## config.mk

```make
export PLATFORM = ihp-sg13g2
export DESIGN_NAME = uart_tx_fifo
export DESIGN_NICKNAME = d
export VERILOG_FILES = /design/src/rtl/uart_tx_fifo.sv
export SDC_FILE = /design/constraint.sdc
export NUM_CORES = 1
export LEC_CHECK = 0
export ABC_AREA = 1
export BUFFER_PORTS_ARGS = -buffer_cell sg13g2_buf_2
export CAP_MARGIN = 20
export CORE_MARGIN = 22
export CORE_UTILIZATION = 30
export CTS_BUF_LIST = sg13g2_buf_8
export DETAILED_ROUTE_END_ITERATION = 10
export PLACE_DENSITY = 0.42
export SYNTH_ARGS = -nofsm -noshare
export SYNTH_HDL_FRONTEND = slang
export SYNTH_SLANG_ARGS = --single-unit
```

## constraint.sdc

```tcl
create_clock -name clk -period 1.8 [get_ports clk]
set_input_delay 0.18 -clock clk [delete_from_list [all_inputs] [get_ports clk]]
set_output_delay 0.18 -clock clk [all_outputs]
set_load 0.05 [all_outputs]
```

## src/rtl/uart_tx_fifo.sv

```systemverilog
// uart_tx_fifo
// Byte buffer and launch sequencer in front of the UART transmit controller.
// Host bytes are queued in a circular FIFO and handed to the transmitter one
// at a time. Each byte is presented on tx_data together with a one-cycle
// tx_start strobe. The sequencer then follows tx_busy so that no new byte is
// launched while a frame is in flight.
//
// Ports
//   clk       in   system clock, rising edge
//   reset     in   synchronous, active-high reset
//   wr_en     in   host write request
//   wr_data   in   byte to enqueue
//   full      out  FIFO holds DEPTH entries
//   empty     out  FIFO holds no entries
//   count     out  occupancy, 0..DEPTH
//   overflow  out  sticky: a write was dropped because the FIFO was full
//   tx_busy   in   transmitter is sending a frame
//   tx_data   out  byte for the transmitter; held until the next launch
//   tx_start  out  one-cycle launch strobe
//
// Sequencer states
//   state      | meaning
//   -----------+---------------------------------------------------------
//   ST_IDLE    | ready; pops a byte when one is queued and tx_busy is low
//   ST_LAUNCH  | tx_start is high in this cycle
//   ST_WAIT_BUSY | waiting for tx_busy to rise; gives up after BUSY_TIMEOUT
//   ST_WAIT_DONE | frame in flight; waiting for tx_busy to fall
module uart_tx_fifo #(
    parameter int DATA_WIDTH   = 8,
    parameter int DEPTH        = 16,
    parameter int ADDR_WIDTH   = 4,
    parameter int BUSY_TIMEOUT = 4
) (
    input  logic                  clk,
    input  logic                  reset,
    input  logic                  wr_en,
    input  logic [DATA_WIDTH-1:0] wr_data,
    output logic                  full,
    output logic                  empty,
    output logic [ADDR_WIDTH:0]   count,
    output logic                  overflow,
    input  logic                  tx_busy,
    output logic [DATA_WIDTH-1:0] tx_data,
    output logic                  tx_start
);

    localparam int TMO_W = (BUSY_TIMEOUT < 1) ? 1 : $clog2(BUSY_TIMEOUT + 1);
    localparam logic [TMO_W-1:0]    TMO_LAST  = TMO_W'(BUSY_TIMEOUT);
    localparam logic [ADDR_WIDTH:0] DEPTH_CNT = (ADDR_WIDTH + 1)'(DEPTH);

    typedef enum logic [1:0] {
        ST_IDLE      = 2'd0,
        ST_LAUNCH    = 2'd1,
        ST_WAIT_BUSY = 2'd2,
        ST_WAIT_DONE = 2'd3
    } state_t;

    state_t                  state_q,    state_d;
    logic [ADDR_WIDTH-1:0]   wr_ptr_q,   wr_ptr_d;
    logic [ADDR_WIDTH-1:0]   rd_ptr_q,   rd_ptr_d;
    logic [ADDR_WIDTH:0]     count_q,    count_d;
    logic                    overflow_q, overflow_d;
    logic [DATA_WIDTH-1:0]   tx_data_q,  tx_data_d;
    logic                    tx_start_q, tx_start_d;
    logic [TMO_W-1:0]        tmo_cnt_q,  tmo_cnt_d;
    logic [DATA_WIDTH-1:0]   mem_q [DEPTH];
    logic [DATA_WIDTH-1:0]   mem_d [DEPTH];

    logic wr_acc;
    logic pop;

    assign full     = (count_q == DEPTH_CNT);
    assign empty    = (count_q == '0);
    assign count    = count_q;
    assign overflow = overflow_q;
    assign tx_data  = tx_data_q;
    assign tx_start = tx_start_q;

    // Acceptance looks only at the registered full flag, so a pop in the
    // same cycle never makes room for a write to a full FIFO.
    assign wr_acc = wr_en && !full;
    assign pop    = (state_q == ST_IDLE) && !empty && !tx_busy;

    always_comb begin
        mem_d      = mem_q;
        wr_ptr_d   = wr_ptr_q;
        rd_ptr_d   = rd_ptr_q;
        count_d    = count_q;
        overflow_d = overflow_q;
        tx_data_d  = tx_data_q;
        tx_start_d = 1'b0;
        tmo_cnt_d  = tmo_cnt_q;
        state_d    = state_q;

        if (wr_acc) begin
            mem_d[wr_ptr_q] = wr_data;
            wr_ptr_d        = wr_ptr_q + ADDR_WIDTH'(1);
        end
        if (wr_en && full) begin
            overflow_d = 1'b1;
        end
        if (pop) begin
            tx_data_d = mem_q[rd_ptr_q];
            rd_ptr_d  = rd_ptr_q + ADDR_WIDTH'(1);
        end

        case ({wr_acc, pop})
            2'b10:   count_d = count_q + (ADDR_WIDTH + 1)'(1);
            2'b01:   count_d = count_q - (ADDR_WIDTH + 1)'(1);
            default: count_d = count_q;
        endcase

        case (state_q)
            ST_IDLE: begin
                if (pop) begin
                    tx_start_d = 1'b1;
                    state_d    = ST_LAUNCH;
                end
            end
            ST_LAUNCH: begin
                tmo_cnt_d = '0;
                state_d   = ST_WAIT_BUSY;
            end
            ST_WAIT_BUSY: begin
                // A transmitter that never raises busy is assumed to have
                // taken the byte; the timeout lets the queue keep draining.
                if (tx_busy) begin
                    state_d = ST_WAIT_DONE;
                end else if (tmo_cnt_q == TMO_LAST) begin
                    state_d = ST_IDLE;
                end else begin
                    tmo_cnt_d = tmo_cnt_q + TMO_W'(1);
                end
            end
            ST_WAIT_DONE: begin
                if (!tx_busy) begin
                    state_d = ST_IDLE;
                end
            end
            default: begin
                state_d = ST_IDLE;
            end
        endcase
    end

    always_ff @(posedge clk) begin
        if (reset) begin
            state_q    <= ST_IDLE;
            wr_ptr_q   <= '0;
            rd_ptr_q   <= '0;
            count_q    <= '0;
            overflow_q <= 1'b0;
            tx_data_q  <= '0;
            tx_start_q <= 1'b0;
            tmo_cnt_q  <= '0;
        end else begin
            state_q    <= state_d;
            wr_ptr_q   <= wr_ptr_d;
            rd_ptr_q   <= rd_ptr_d;
            count_q    <= count_d;
            overflow_q <= overflow_d;
            tx_data_q  <= tx_data_d;
            tx_start_q <= tx_start_d;
            tmo_cnt_q  <= tmo_cnt_d;
        end
    end

    // Storage needs no reset: entries are only read after being written.
    always_ff @(posedge clk) begin
        mem_q <= mem_d;
    end

endmodule
```

### After elaboration in Yosys (flattened, before gate mapping)

Index checks and enable logic that the tools add are counted.

| storage, ports and cells | value |
|---|---|
| bits of input ports | 12 |
| register bits after elaboration | 156 |
| logic and storage cells | 78 |

| cells by class | value |
|---|---|
| bitwise gates (word level) | 3 |
| order comparisons | 3 |
| equal/unequal tests | 12 |
| reduce and logical (&&, ||, !) cells | 15 |
| muxes and demuxes | 16 |
| add/sub/neg operators | 5 |

Operators with widths:

| cell | count |
|---|---|
| 128-bit bitwise mux | 1 |
| 8-bit binary-select mux with 4-bit select | 1 |
| 8-bit demux with 4-bit select | 1 |
| 8-bit 2-to-1 mux | 3 |
| 5-bit >= comparator, second input constant | 2 |
| 4-bit NOT with 5-bit output | 2 |
| 5-bit case mux with 2 select lines | 1 |
| 4-bit by 1-bit adder with 4-bit output, second input constant | 2 |
| 2-bit 2-to-1 mux | 4 |
| 2-bit inequality test, second input constant | 4 |
| 2-bit case mux with 4 select lines | 1 |
| 2-bit equality test, second input constant | 3 |
| 3-bit 2-to-1 mux | 2 |
| 3-bit case mux with 2 select lines | 1 |
| 3-bit AND reduction | 2 |
| 5-bit by 1-bit adder with 5-bit output, second input constant | 1 |
| 5-bit equality test, second input constant | 1 |
| 1-bit logical AND | 5 |
| 5-bit zero test | 1 |
| 5-bit by 1-bit < comparator with 1-bit output, second input constant | 1 |
| 5-bit by 1-bit subtractor with 5-bit output, second input constant | 1 |
| 2-bit by 1-bit equality test with 1-bit output, second input constant | 2 |
| 2-bit nonzero test | 2 |
| 3-bit by 1-bit adder with 3-bit output, second input constant | 1 |
| other kinds (7) | 9 |

### Logic depth before layout (Yosys ltp)

Gate-level depths: netlist (run 1).

| logic depth | value |
|---|---|
| word-level depth | 6 |
| depth in mapped cells | 14 |
| gate-level depth less buffers | 13 |

### Least setup slack after synthesis (run 1)

No wires, ideal clock.

| path | value |
|---|---|
| path type | register to register |
| start point | register count_q[0] (netlist: count[0]) |
| end point | register count_q[4] (netlist: count[4]) |
| stages on the path, launching flop included | 14 |
| setup time | 0.120 ns |
| arrival | 1.428 ns |
| path buffers | 1 |
| setup slack | 0.252 ns |
| path through | dfrbpq_1 > nor2_2 > nand2_2 > nor2b_2 > nor2b_2 > buf_8 > nand2_2 > nand2_2 > a21oi_2 > nand3_1 > nand2_2 > nand2_2 > nand2_1 > nor2b_2 |

| on the way | value |
|---|---|
| word-level cells in the longest chain between the ends | 6 |
| elaborated cells on any way between the ends | 13 |
| those cells by class | add/sub (2); eq/ne (3); mux (1); reduce/logical (7) |

Ends and longest elaborated chain:

| element | RTL line | RTL |
|---|---|---|
| start, declared | 61 | `logic [ADDR_WIDTH:0] count_q, count_d;` |
| start signal, assigned | 160 | `count_q <= count_d;` |
| 5-bit zero test * | 73 | `assign empty = (count_q == '0);` |
| net empty | 39 | `output logic empty,` |
| 1-bit zero test * | 82 | `assign pop = (state_q == ST_IDLE) && !empty && !tx_busy;` |
| 1-bit logical AND * (2 in series) | 82 |  |
| 2-bit by 1-bit equality test with 1-bit output or 2-bit equality test (tied branches) | 107 | `case ({wr_acc, pop})` |
| 5-bit case mux with 2 select lines or 2-bit nonzero test (tied branches) | - |  |

The timed path passes the listed nets; every way through them passes the cells marked *.
A chain may end at the register's enable or synchronous reset.

### Final worst setup path (run 1)

| path | value |
|---|---|
| start point | register count_q[0] (netlist: count[0]) |
| end point | register mem_q[66] in the netlist's numbering |

| on the way | value |
|---|---|
| word-level cells in the longest chain between the ends | 3 |

Ends and longest elaborated chain:

| element | RTL line | RTL |
|---|---|---|
| 5-bit equality test | 72 | `assign full = (count_q == DEPTH_CNT);` |
| 1-bit zero test | 81 | `assign wr_acc = wr_en && !full;` |
| 1-bit logical AND | 81 |  |
| end signal, assigned | 170 | `mem_q <= mem_d;` |
| end, declared | 66 | `logic [DATA_WIDTH-1:0] mem_q [DEPTH];` |

Every way passes these cells.

==> key figures, run 1 <==
Finish
  • # diodes: 0
  • Filler cell count: 2872
  • Total Nets Final: 1112
  • P&R area growth vs syn: 21.2%
  • Share of cells above drive strength 1: 11.3%

Timing
  • Max-fanout violation count: 1
  • Hold_ws: 0.0872 ns
  • Final-report setup violation count: 0
  • Tmin final: 1.47 ns
  • Final period utilization: 81.8%
  • Fin. max-slew vios: 0
  • Total Negative Setup Slacks: 0 ns
  • Final Hold Fails: 0
  • Clock skew: 0.00443 ns
  • RSZ-0062 raised after global routing: false
  • Highest clock rate: 680 MHz
  • Worst-Margin Slew: 0.343 ns
  • Worst rel slew slack: 86.3%

Drt
  • Total routed wirelength: 30.4 mm
  • DR DRC count: 0
  • Per-cell routed wire length: 27.6 um
  • Drt initial violations: 237
  • Final ANT Viol Nets: 0
  • Drt pass-1 iters: 4
  • Wire length on Metal2: 15.3 mm
  • Vias per cell: 5.57
  • DR WL Metal4: 372 um
  • Vias: 6135
  • Metal3 wire length: 14.8 mm

Setup path
  • Crit-path cells: nor2_2, nand3_1, nand2_2, nor2_2, inv_1, nor2_1, inv_1, nor2_2, buf_1, nor2_1, a21oi_1
  • Reg2reg setup slack: 0.33 ns
  • Worst-path maximum fanout: 8
  • RR Endpoint: mem_q[66]
  • Endpoint class of the critical path: register
  • Startpoint Class: register
  • Slowest CP cell: dfrbpq_1
  • Slowest stage delay, CP: 0.26 ns
  • Worst EP required: 1.98 ns
  • R2R Path Start: count[0]
  • Crit Path Category: reg -> reg
  • Most used cell, CP: nor2_2
  • R2R cell count: 11
  • CP arrival: 1.65 ns

GRT
  • Gr usage total: 6.32%
  • Total congestion overflow: 0
  • Global-route wire length before repair: 45.9 mm
  • Initial antenna violation count: 0
  • Number of global-route vias before repair: 6380
  • Largest net degree at the start of global routing: 17

Synth
  • Synth top area cells: dfrbpq_1, o21ai_1, nand2_1
  • Synth Flop Type: dfrbpq_1
  • Synth Warn #: 1
  • Synthesized area per cell: 16.3 um^2
  • Post-synthesis sequential area ratio: 57.1%
  • Synth Instances: 823
  • FF+latch count, synth: 156
  • Mapped Area: 13400 um^2
  • Synth top area share: 57.1%
  • Synth area leader: dfrbpq_1
  • Count of cell types in the netlist: 27

Floorplanning
  • Initial core utilization: 30.5%
  • # Taps: 0
  • Die H: 255 um
  • Die ar.: 65200 um^2
  • Core footprint: 43900 um^2
  • Row cnt: 55
  • Io pins: 29
  • Die width: 255 um

Clocking
  • Post-CTS Setup Inserts: 0
  • CTS tree: built
  • CTS Sinks: 156
  • Worst-path clk slew: 0.03 ns
  • Hold_buf cts: 0
  • Clock Root Buffer: buf_8
  • Clock latency on the worst-skew pair: 0.30 ns
  • Max Buffers Root-to-Sink: 3
  • H-tree levels: 5
  • # resized after CTS: 0
  • Clock buffer count from CTS: 49

Power
  • Pint: 7.90 mW
  • Switch Pwr: 2.44 mW
  • Combinational share of power: 16.8%
  • Max VDD drop: 0.0102 V
  • Flop pwr share: 53.3%
  • Pleak: 1790 nW
  • Net Sw Frac: 23.6%
  • PD cells: 637 nW/um^2
  • Clock share of power: 29.9%

Flow run
  • # Max-Cap Violations: 0

Min path
  • Worst Hold Class: in -> reg
  • Hold path cells: 2
  • Hold endpoint: count[2]
  • Min-delay src: reset

Placement
  • Global placement routability congestion: 0.472
  • Detailed placement HPWL: 23.2 mm
  • Port bufs: 28

Status
  • Failing checks: max-fanout violations
  • Status: finished with violations
[synth_stat cells, types with 4 or more instances]
cell type,n
nand2_1,154
nor3_1,10
nor3_2,5
buf_2,16
nor2_2,9
nand2b_1,47
inv_1,31
a22oi_1,8
a21oi_1,58
buf_1,31
nand2_2,20
a221oi_1,10
dfrbpq_1,156
nand3_1,61
nor2b_1,4
o21ai_1,148
nor2_1,39
nor2b_2,4
[cells in the final DEF (no fill, tap or decap)]
cell,netlist,routed
xor2_1,1,1
inv_2,1,1
a21oi_1,58,58
xnor2_1,1,1
buf_2,16,32
nor3_1,10,10
nand2_2,20,20
nor2_1,39,39
a21o_1,1,1
nor2b_1,4,4
nor2b_2,4,4
inv_1,31,35
o21ai_1,148,148
dfrbpq_1,156,156
tiehi,1,156
nand2b_1,47,47
nand2_1,154,154
nor3_2,5,5
nand3_1,61,61
and2_1,3,3
nor2_2,9,9
a21oi_2,1,1
a22oi_1,8,8
buf_4,0,2
a221oi_1,10,10
nand3b_1,1,1
buf_1,31,85
buf_8,2,50
[area by class of cell]
type,count,area (um^2),area share [%]
timing repair buffer,120,960,5.91
sequential,156,7640,47.1
multi-input combinational,585,5150,31.7
clock buffer,49,1160,7.12
clock inverter,4,21.8,0.134
inverter,32,176,1.08
tie,156,1130,6.97
[cell families (layout without fill, tap and decap cells)]
group,after synthesis,count (layout),synth area share [%]
other,1,156,0.0542
DFF,156,156,57.1
xor gates and xnor gates,2,2,0.217
and+or+nand+nor,357,357,22.4
buffers and inverters,81,205,4.43
AOI/OAI and AO/OA,226,226,15.9
[power by group through the flow]
stage | logic [mW] | registers (mW) | clock network, mW
after floorplan | 1.08 | 5.63 | 0
after global placement | 1.76 | 5.56 | 0
after detailed placement | 1.76 | 5.55 | 0
after CTS | 1.77 | 5.52 | 3.17
after global routing | 1.95 | 5.55 | 3.33
final | 1.74 | 5.51 | 3.10
[through the flow]
| stage | power (mW) | setup slack, ns | area [um^2] | util (%) | instances |
|---|---|---|---|---|---|
| floorplan | 6.72 | 0.252 | 14500 | - | 978 |
| global placement | 7.32 | 0.320 | 15100 | 34.3 | 1049 |
| detailed placement | 7.31 | 0.335 | 15100 | 34.3 | 1049 |
| CTS | 10.5 | 0.319 | 16200 | 37.0 | 1102 |
| global route | 10.8 | 0.129 | 16200 | 37.0 | 1102 |
| finish | 10.3 | 0.328 | 16200 | 37.0 | 1102 |
[critical path, delay by kind of cell (launching register included)]
kind	cells	cell delay (ns)
buffers and inverters	3	0.33
and+or+nand+nor	7	0.69
DFF	1	0.26
AOI/OAI and AO/OA	1	0.07
[how the worst max path moves through the flow]
stage | startpoint | to | slack (ns) | depth (start not counted)
6_report | count[0] | mem_q[66] | 0.33 | 11
3_3_place_gp | count[0] | mem_q[70] | 0.32 | 11
5_1_grt | count[0] | mem_q[70] | 0.13 | 11
2_1_floorplan | count[0] | count[4] | 0.25 | 13
3_5_place_dp | count[0] | mem_q[70] | 0.34 | 11
4_1_cts | count[0] | mem_q[66] | 0.32 | 11
[sequential cells by signal (all words and copies together) (netlist names)]
signal     cells
tmo_cnt_q      3
wr_ptr_q       4
rd_ptr_q       4
count          5
state_q        2
overflow       1
tx_start       1
mem_q        128
tx_data        8
[layer usage]
metal / global-route usage, % / part of all wire (%) / up-vias
Metal2: 14.4 / 50 / 2786
Metal1: - / - / 3303
Metal4: 0.100 / 1.2 / 0
Metal5: 0 / 0 / -
Metal3: 11.1 / 49 / 46
No activity file was read; power rests on OpenSTA's default activity.
==> run 2: changes to the inputs <==
clock period = 1.5 ns   (was 1.8 ns; I/O delays follow)
==> run 2 against run 1 <==
  * The run still ends with max-fanout violations unresolved
  * Combinational power increased by 21%
  * Count of clock-buffer cells in the layout stayed put
  * Sequential cell count did not move
  * Largest cell class unchanged
  * Utilization increased by 0.21 points
  * Wire length fell by 2.1%
  * Maximum frequency increased by 10%
  * Cell area up 0.56%
  * Clock skew increased by 0.0095 ns
  * Highest routed layer unchanged
==> key figures, run 2 (same netlist as run 1, synthesis figures left out) <==
Clocking
  • Worst-path clk slew: 0.03 ns
  • CTS Sinks: 156
  • Post-CTS Setup Inserts: 0
  • Clock buffer count from CTS: 49
  • Clock latency on the worst-skew pair: 0.31 ns
  • Max Buffers Root-to-Sink: 3
  • H-tree levels: 5
  • Clock Root Buffer: buf_8
  • CTS tree: built

Timing
  • Worst rel slew slack: 88.2%
  • Max-fanout violation count: 1
  • Final-report setup violation count: 0
  • Fin. max-slew vios: 0
  • Highest clock rate: 748 MHz
  • Worst-Margin Slew: 0.297 ns
  • Total Negative Setup Slacks: 0 ns
  • Post-route setup slack: 0.162 ns
  • Clock skew: 0.0139 ns
  • Tmin final: 1.34 ns
  • Final Hold Fails: 0
  • RSZ-0062 raised after global routing: false
  • Final period utilization: 89.2%

Drt
  • Drt initial violations: 227
  • DR DRC count: 0
  • Drt pass-1 iters: 4
  • Vias per cell: 5.51
  • Vias: 6093
  • Final ANT Viol Nets: 0
  • Per-cell routed wire length: 26.9 um
  • Total routed wirelength: 29.8 mm

Power
  • Max VDD drop: 0.00888 V
  • Pleak: 1790 nW
  • PD cells: 761 nW/um^2

Floorplanning
  • Die H: 255 um
  • Initial core utilization: 30.5%
  • Core footprint: 43900 um^2
  • Io pins: 29
  • # Taps: 0
  • Die ar.: 65200 um^2
  • Die width: 255 um
  • Row cnt: 55

Finish
  • Finished Layout Cells: 1105
  • Core Util, Final: 37.2%
  • Commonest non-fill, non-tap cell in the layout: tiehi
  • Fin area: 16300 um^2
  • Total Nets Final: 1115
  • P&R area growth vs syn: 21.9%
  • Share of cells above drive strength 1: 13.2%
  • Most frequent cells in the layout: tiehi, nand2_1, dfrbpq_1
  • Max reg flops: 128
  • Biggest register: mem_q
  • # diodes: 0

Setup path
  • Crit Path Category: reg -> reg
  • CP arrival: 1.51 ns
  • Worst-path maximum fanout: 8
  • Startpoint Class: register
  • Worst EP required: 1.68 ns
  • Endpoint class of the critical path: register

GRT
  • Global-route wire length before repair: 45.2 mm
  • Largest net degree at the start of global routing: 17
  • Gr usage total: 6.18%
  • Total congestion overflow: 0
  • Initial antenna violation count: 0
  • Number of global-route vias before repair: 6391

Min path
  • Worst Hold Class: in -> reg

Placement
  • Detailed placement HPWL: 22.7 mm
  • Dpl ws: 0.153 ns
  • Global placement routability congestion: 0.469
  • Inst Count DP: 1051
  • Port bufs: 28
  • Area post-placement: 15100 um^2

Status
  • Status: finished with violations
  • Failing checks: max-fanout violations

Flow run
  • # Max-Cap Violations: 0
## run 2: cell types whose count changed in the layout (fill, tap and decap cells not counted), sizes merged
cell,before,now
buf,169,171
dlygate4sd3,0,1
## run 2: cell type report
class | instances | area [um^2]
sequential | 156 | 7650
clock buffer | 49 | 1160
fill | 2862 | 27600
inverter | 32 | 176
multi-input combinational | 585 | 5150
tie | 156 | 1130
clock inverter | 4 | 21.8
timing repair buffer | 123 | 1040
## run 2: power by group
group | internal (mW) | switching (mW)
combinational | 0.744 | 1.36
clock | 2.40 | 1.31
sequential | 6.38 | 0.246
total | 9.52 | 2.91
## run 2: worst paths after layout
check              startpoint    endpoint  slack, ns  cells past startpoint
setup / recovery  rd_ptr_q[0]  tx_data[4]       0.16                     10
hold / removal          wr_en    overflow       0.05                      3
setup reg to reg  rd_ptr_q[0]  tx_data[4]       0.16                     10
hold reg to reg      overflow    overflow       0.28                      2
## run 2: routing by layer
metal	GRT usage, %	share of wire [%]	wire length (um)	vias up
Metal3	10.5	47	14100	44
Metal4	0	0.97	289	0
Metal1	-	-	-	3305
Metal2	14.6	52	15400	2744
Metal5	0	0	0	-
## run 2: critical path, cell delays in order, from the launching register on
cell and delay [ns]:
dfrbpq_1 0.24, nand2_1 0.10, inv_1 0.09, buf_8 0.11, buf_2 0.14, buf_1 0.10
nand2_1 0.06, nand3_1 0.08, nand3_1 0.12, and2_1 0.10, a21oi_1 0.06
## run 2: timing repair
action | in CTS | in global routing
gates resized for setup | 0 | 2
hold buffers | 1 | 0
endpoints found under the setup margin | 0 | 2
endpoints found under the hold margin | 3 | 0
## run 2: metrics by stage
stage / power (mW) / hold WS [ns]
2_1_floorplan: 8.07 / 0.266
3_3_place_gp: 8.82 / 0.275
3_5_place_dp: 8.81 / 0.273
4_1_cts: 12.6 / 0.0257
5_1_grt: 13.0 / 0.0454
6_report: 12.4 / 0.0532
==> run 3: changes to the inputs <==
ABC_CLOCK_PERIOD_IN_PS = 1500   (was unset)
CTS_BUF_LIST = unset   (was sg13g2_buf_8)
==> run 3 against run 2 <==
  * The run still ends with max-fanout violations unresolved
  * Count of clock-buffer cells in the layout unchanged
  * Via count barely moved
  * Combinational power barely moved
  * Clock power up 24%
  * Worst setup slack worse by 0.0068 ns
  * Critical path type unchanged
==> key figures, run 3 (same netlist as run 1, synthesis figures left out) <==
Status
  • Status: finished with violations
  • Failing checks: max-fanout violations

Floorplanning
  • Die H: 255 um
  • Row cnt: 55
  • Core footprint: 43900 um^2
  • # Taps: 0
  • Die ar.: 65200 um^2
  • Io pins: 29
  • Die width: 255 um
  • Initial core utilization: 30.5%

Clocking
  • Max Buffers Root-to-Sink: 3
  • H-tree levels: 5
  • Worst-path clk slew: 0.03 ns
  • Post-CTS Setup Inserts: 0
  • Clock latency on the worst-skew pair: 0.37 ns
  • Clock Root Buffer: buf_8
  • Clock buffer count from CTS: 49
  • CTS tree: built
  • CTS Sinks: 156

Timing
  • Fin. max-slew vios: 0
  • Worst rel slew slack: 88.2%
  • Total Negative Setup Slacks: 0 ns
  • RSZ-0062 raised after global routing: false
  • Max-fanout violation count: 1
  • Post-route setup slack: 0.156 ns
  • Final Hold Fails: 0
  • Clock skew: 0.00454 ns
  • Worst-Margin Slew: 0.296 ns
  • Tmin final: 1.34 ns
  • Final-report setup violation count: 0
  • Highest clock rate: 744 MHz
  • Final period utilization: 89.6%

Power
  • Net Sw Frac: 22.8%
  • Max VDD drop: 0.0166 V
  • Pint: 10.3 mW
  • PD cells: 799 nW/um^2
  • Clock share of power: 34.6%
  • Switch Pwr: 3.04 mW
  • Pleak: 1780 nW
  • Combinational share of power: 15.7%
  • Flop pwr share: 49.7%

Finish
  • Total Nets Final: 1116
  • # diodes: 0
  • Core Util, Final: 38.0%
  • Most frequent cells in the layout: tiehi, nand2_1, dfrbpq_1
  • Max reg flops: 128
  • Commonest non-fill, non-tap cell in the layout: tiehi
  • P&R area growth vs syn: 24.6%
  • Biggest register: mem_q
  • Fin area: 16700 um^2
  • Share of cells above drive strength 1: 13.1%

GRT
  • Number of global-route vias before repair: 6404
  • Initial antenna violation count: 0
  • Total congestion overflow: 0
  • Largest net degree at the start of global routing: 17
  • Global-route wire length before repair: 45.3 mm
  • Gr usage total: 6.20%

Setup path
  • Endpoint class of the critical path: register
  • RR Endpoint: tx_data[7]
  • Worst EP required: 1.75 ns
  • Startpoint Class: register
  • Worst-path maximum fanout: 8
  • Critical path launch point: rd_ptr_q[0]
  • Reg2reg setup slack: 0.16 ns
  • R2R cell count: 10
  • R2R Path Start: rd_ptr_q[0]
  • Slowest CP cell: dfrbpq_1
  • Slowest stage delay, CP: 0.24 ns
  • Crit-path cells: nand2_1, inv_1, buf_8, buf_2, a221oi_1, o21ai_1, nand3_1, a21oi_1, a21oi_1, nor2_1
  • CP arrival: 1.59 ns
  • Crit Path Category: reg -> reg
  • Most used cell, CP: a21oi_1

Placement
  • Global placement routability congestion: 0.469
  • Port bufs: 28
  • Detailed placement HPWL: 22.7 mm
  • Dpl ws: 0.153 ns
  • Area post-placement: 15100 um^2

Flow run
  • # Max-Cap Violations: 0

Min path
  • Hold path cells: 3
  • Min-delay src: wr_data[3]
  • Worst Hold Class: in -> reg
  • Hold endpoint: mem_q[67]

Drt
  • Drt initial violations: 235
  • Drt pass-1 iters: 4
  • Total routed wirelength: 29.8 mm
  • Final ANT Viol Nets: 0
  • DR DRC count: 0
  • Vias: 6088
  • Vias per cell: 5.50
  • Per-cell routed wire length: 26.9 um
[run 3: worst max-delay path by stage]
stage | endpoint | cells after the start | slack (ns)
CTS | tx_data[5] | 10 | 0.12
finish | tx_data[7] | 10 | 0.16
floorplan | count[4] | 13 | 0.04
global route | tx_data[6] | 10 | 0.002
global placement | tx_data[2] | 9 | 0.16
detailed placement | mem_q[6] | 7 | 0.15
[run 3: through the flow]
stage / cells / power [mW] / hold WS (ns)
2_1_floorplan: 978 / 8.07 / 0.266
6_report: 1106 / 13.3 / 0.0423
5_1_grt: 1106 / 13.9 / 0.0407
3_3_place_gp: 1051 / 8.82 / 0.275
4_1_cts: 1106 / 13.5 / 0.0168
3_5_place_dp: 1051 / 8.81 / 0.273
[run 3: repair_timing]
action / CTS / global route
hold buffers: 2 / 0
gates resized for setup: 0 / 1
setup endpoints to repair: 0 / 2
hold endpoints to repair: 3 / 0
[run 3: cell type report]
class                           instances  area, um^2
Inverter                               32         176
Timing Repair Buffer                  124        1060
Fill cell                            2823       27200
Sequential cell                       156        7650
Clock buffer                           49        1500
Multi-Input combinational cell        585        5150
Tie cell                              156        1130
Clock inverter                          4        21.8
[run 3: layer usage]
layer,share of wire (%),routed length (um),GRT usage [%],up-vias
Metal3,47,14100,10.6,33
Metal4,0.62,184,0,0
Metal2,52,15600,14.6,2750
Metal1,-,-,-,3305
Metal5,0,0,0,-
[run 3: power by group through the flow]
stage,clock (mW),sequential [mW],combinational [mW]
after detailed placement,0,6.69,2.13
after floorplan,0,6.77,1.30
after global placement,0,6.69,2.13
after CTS,4.69,6.64,2.14
final,4.61,6.63,2.10
after global routing,4.89,6.68,2.38
[run 3: worst max-delay path, delay by kind of cell (launching register included)]
| family | cells | cell delay [ns] |
|---|---|---|
| AOI/OAI and AO/OA | 4 | 0.33 |
| DFF | 1 | 0.24 |
| buffers and inverters | 3 | 0.34 |
| and+or+nand+nor | 3 | 0.30 |
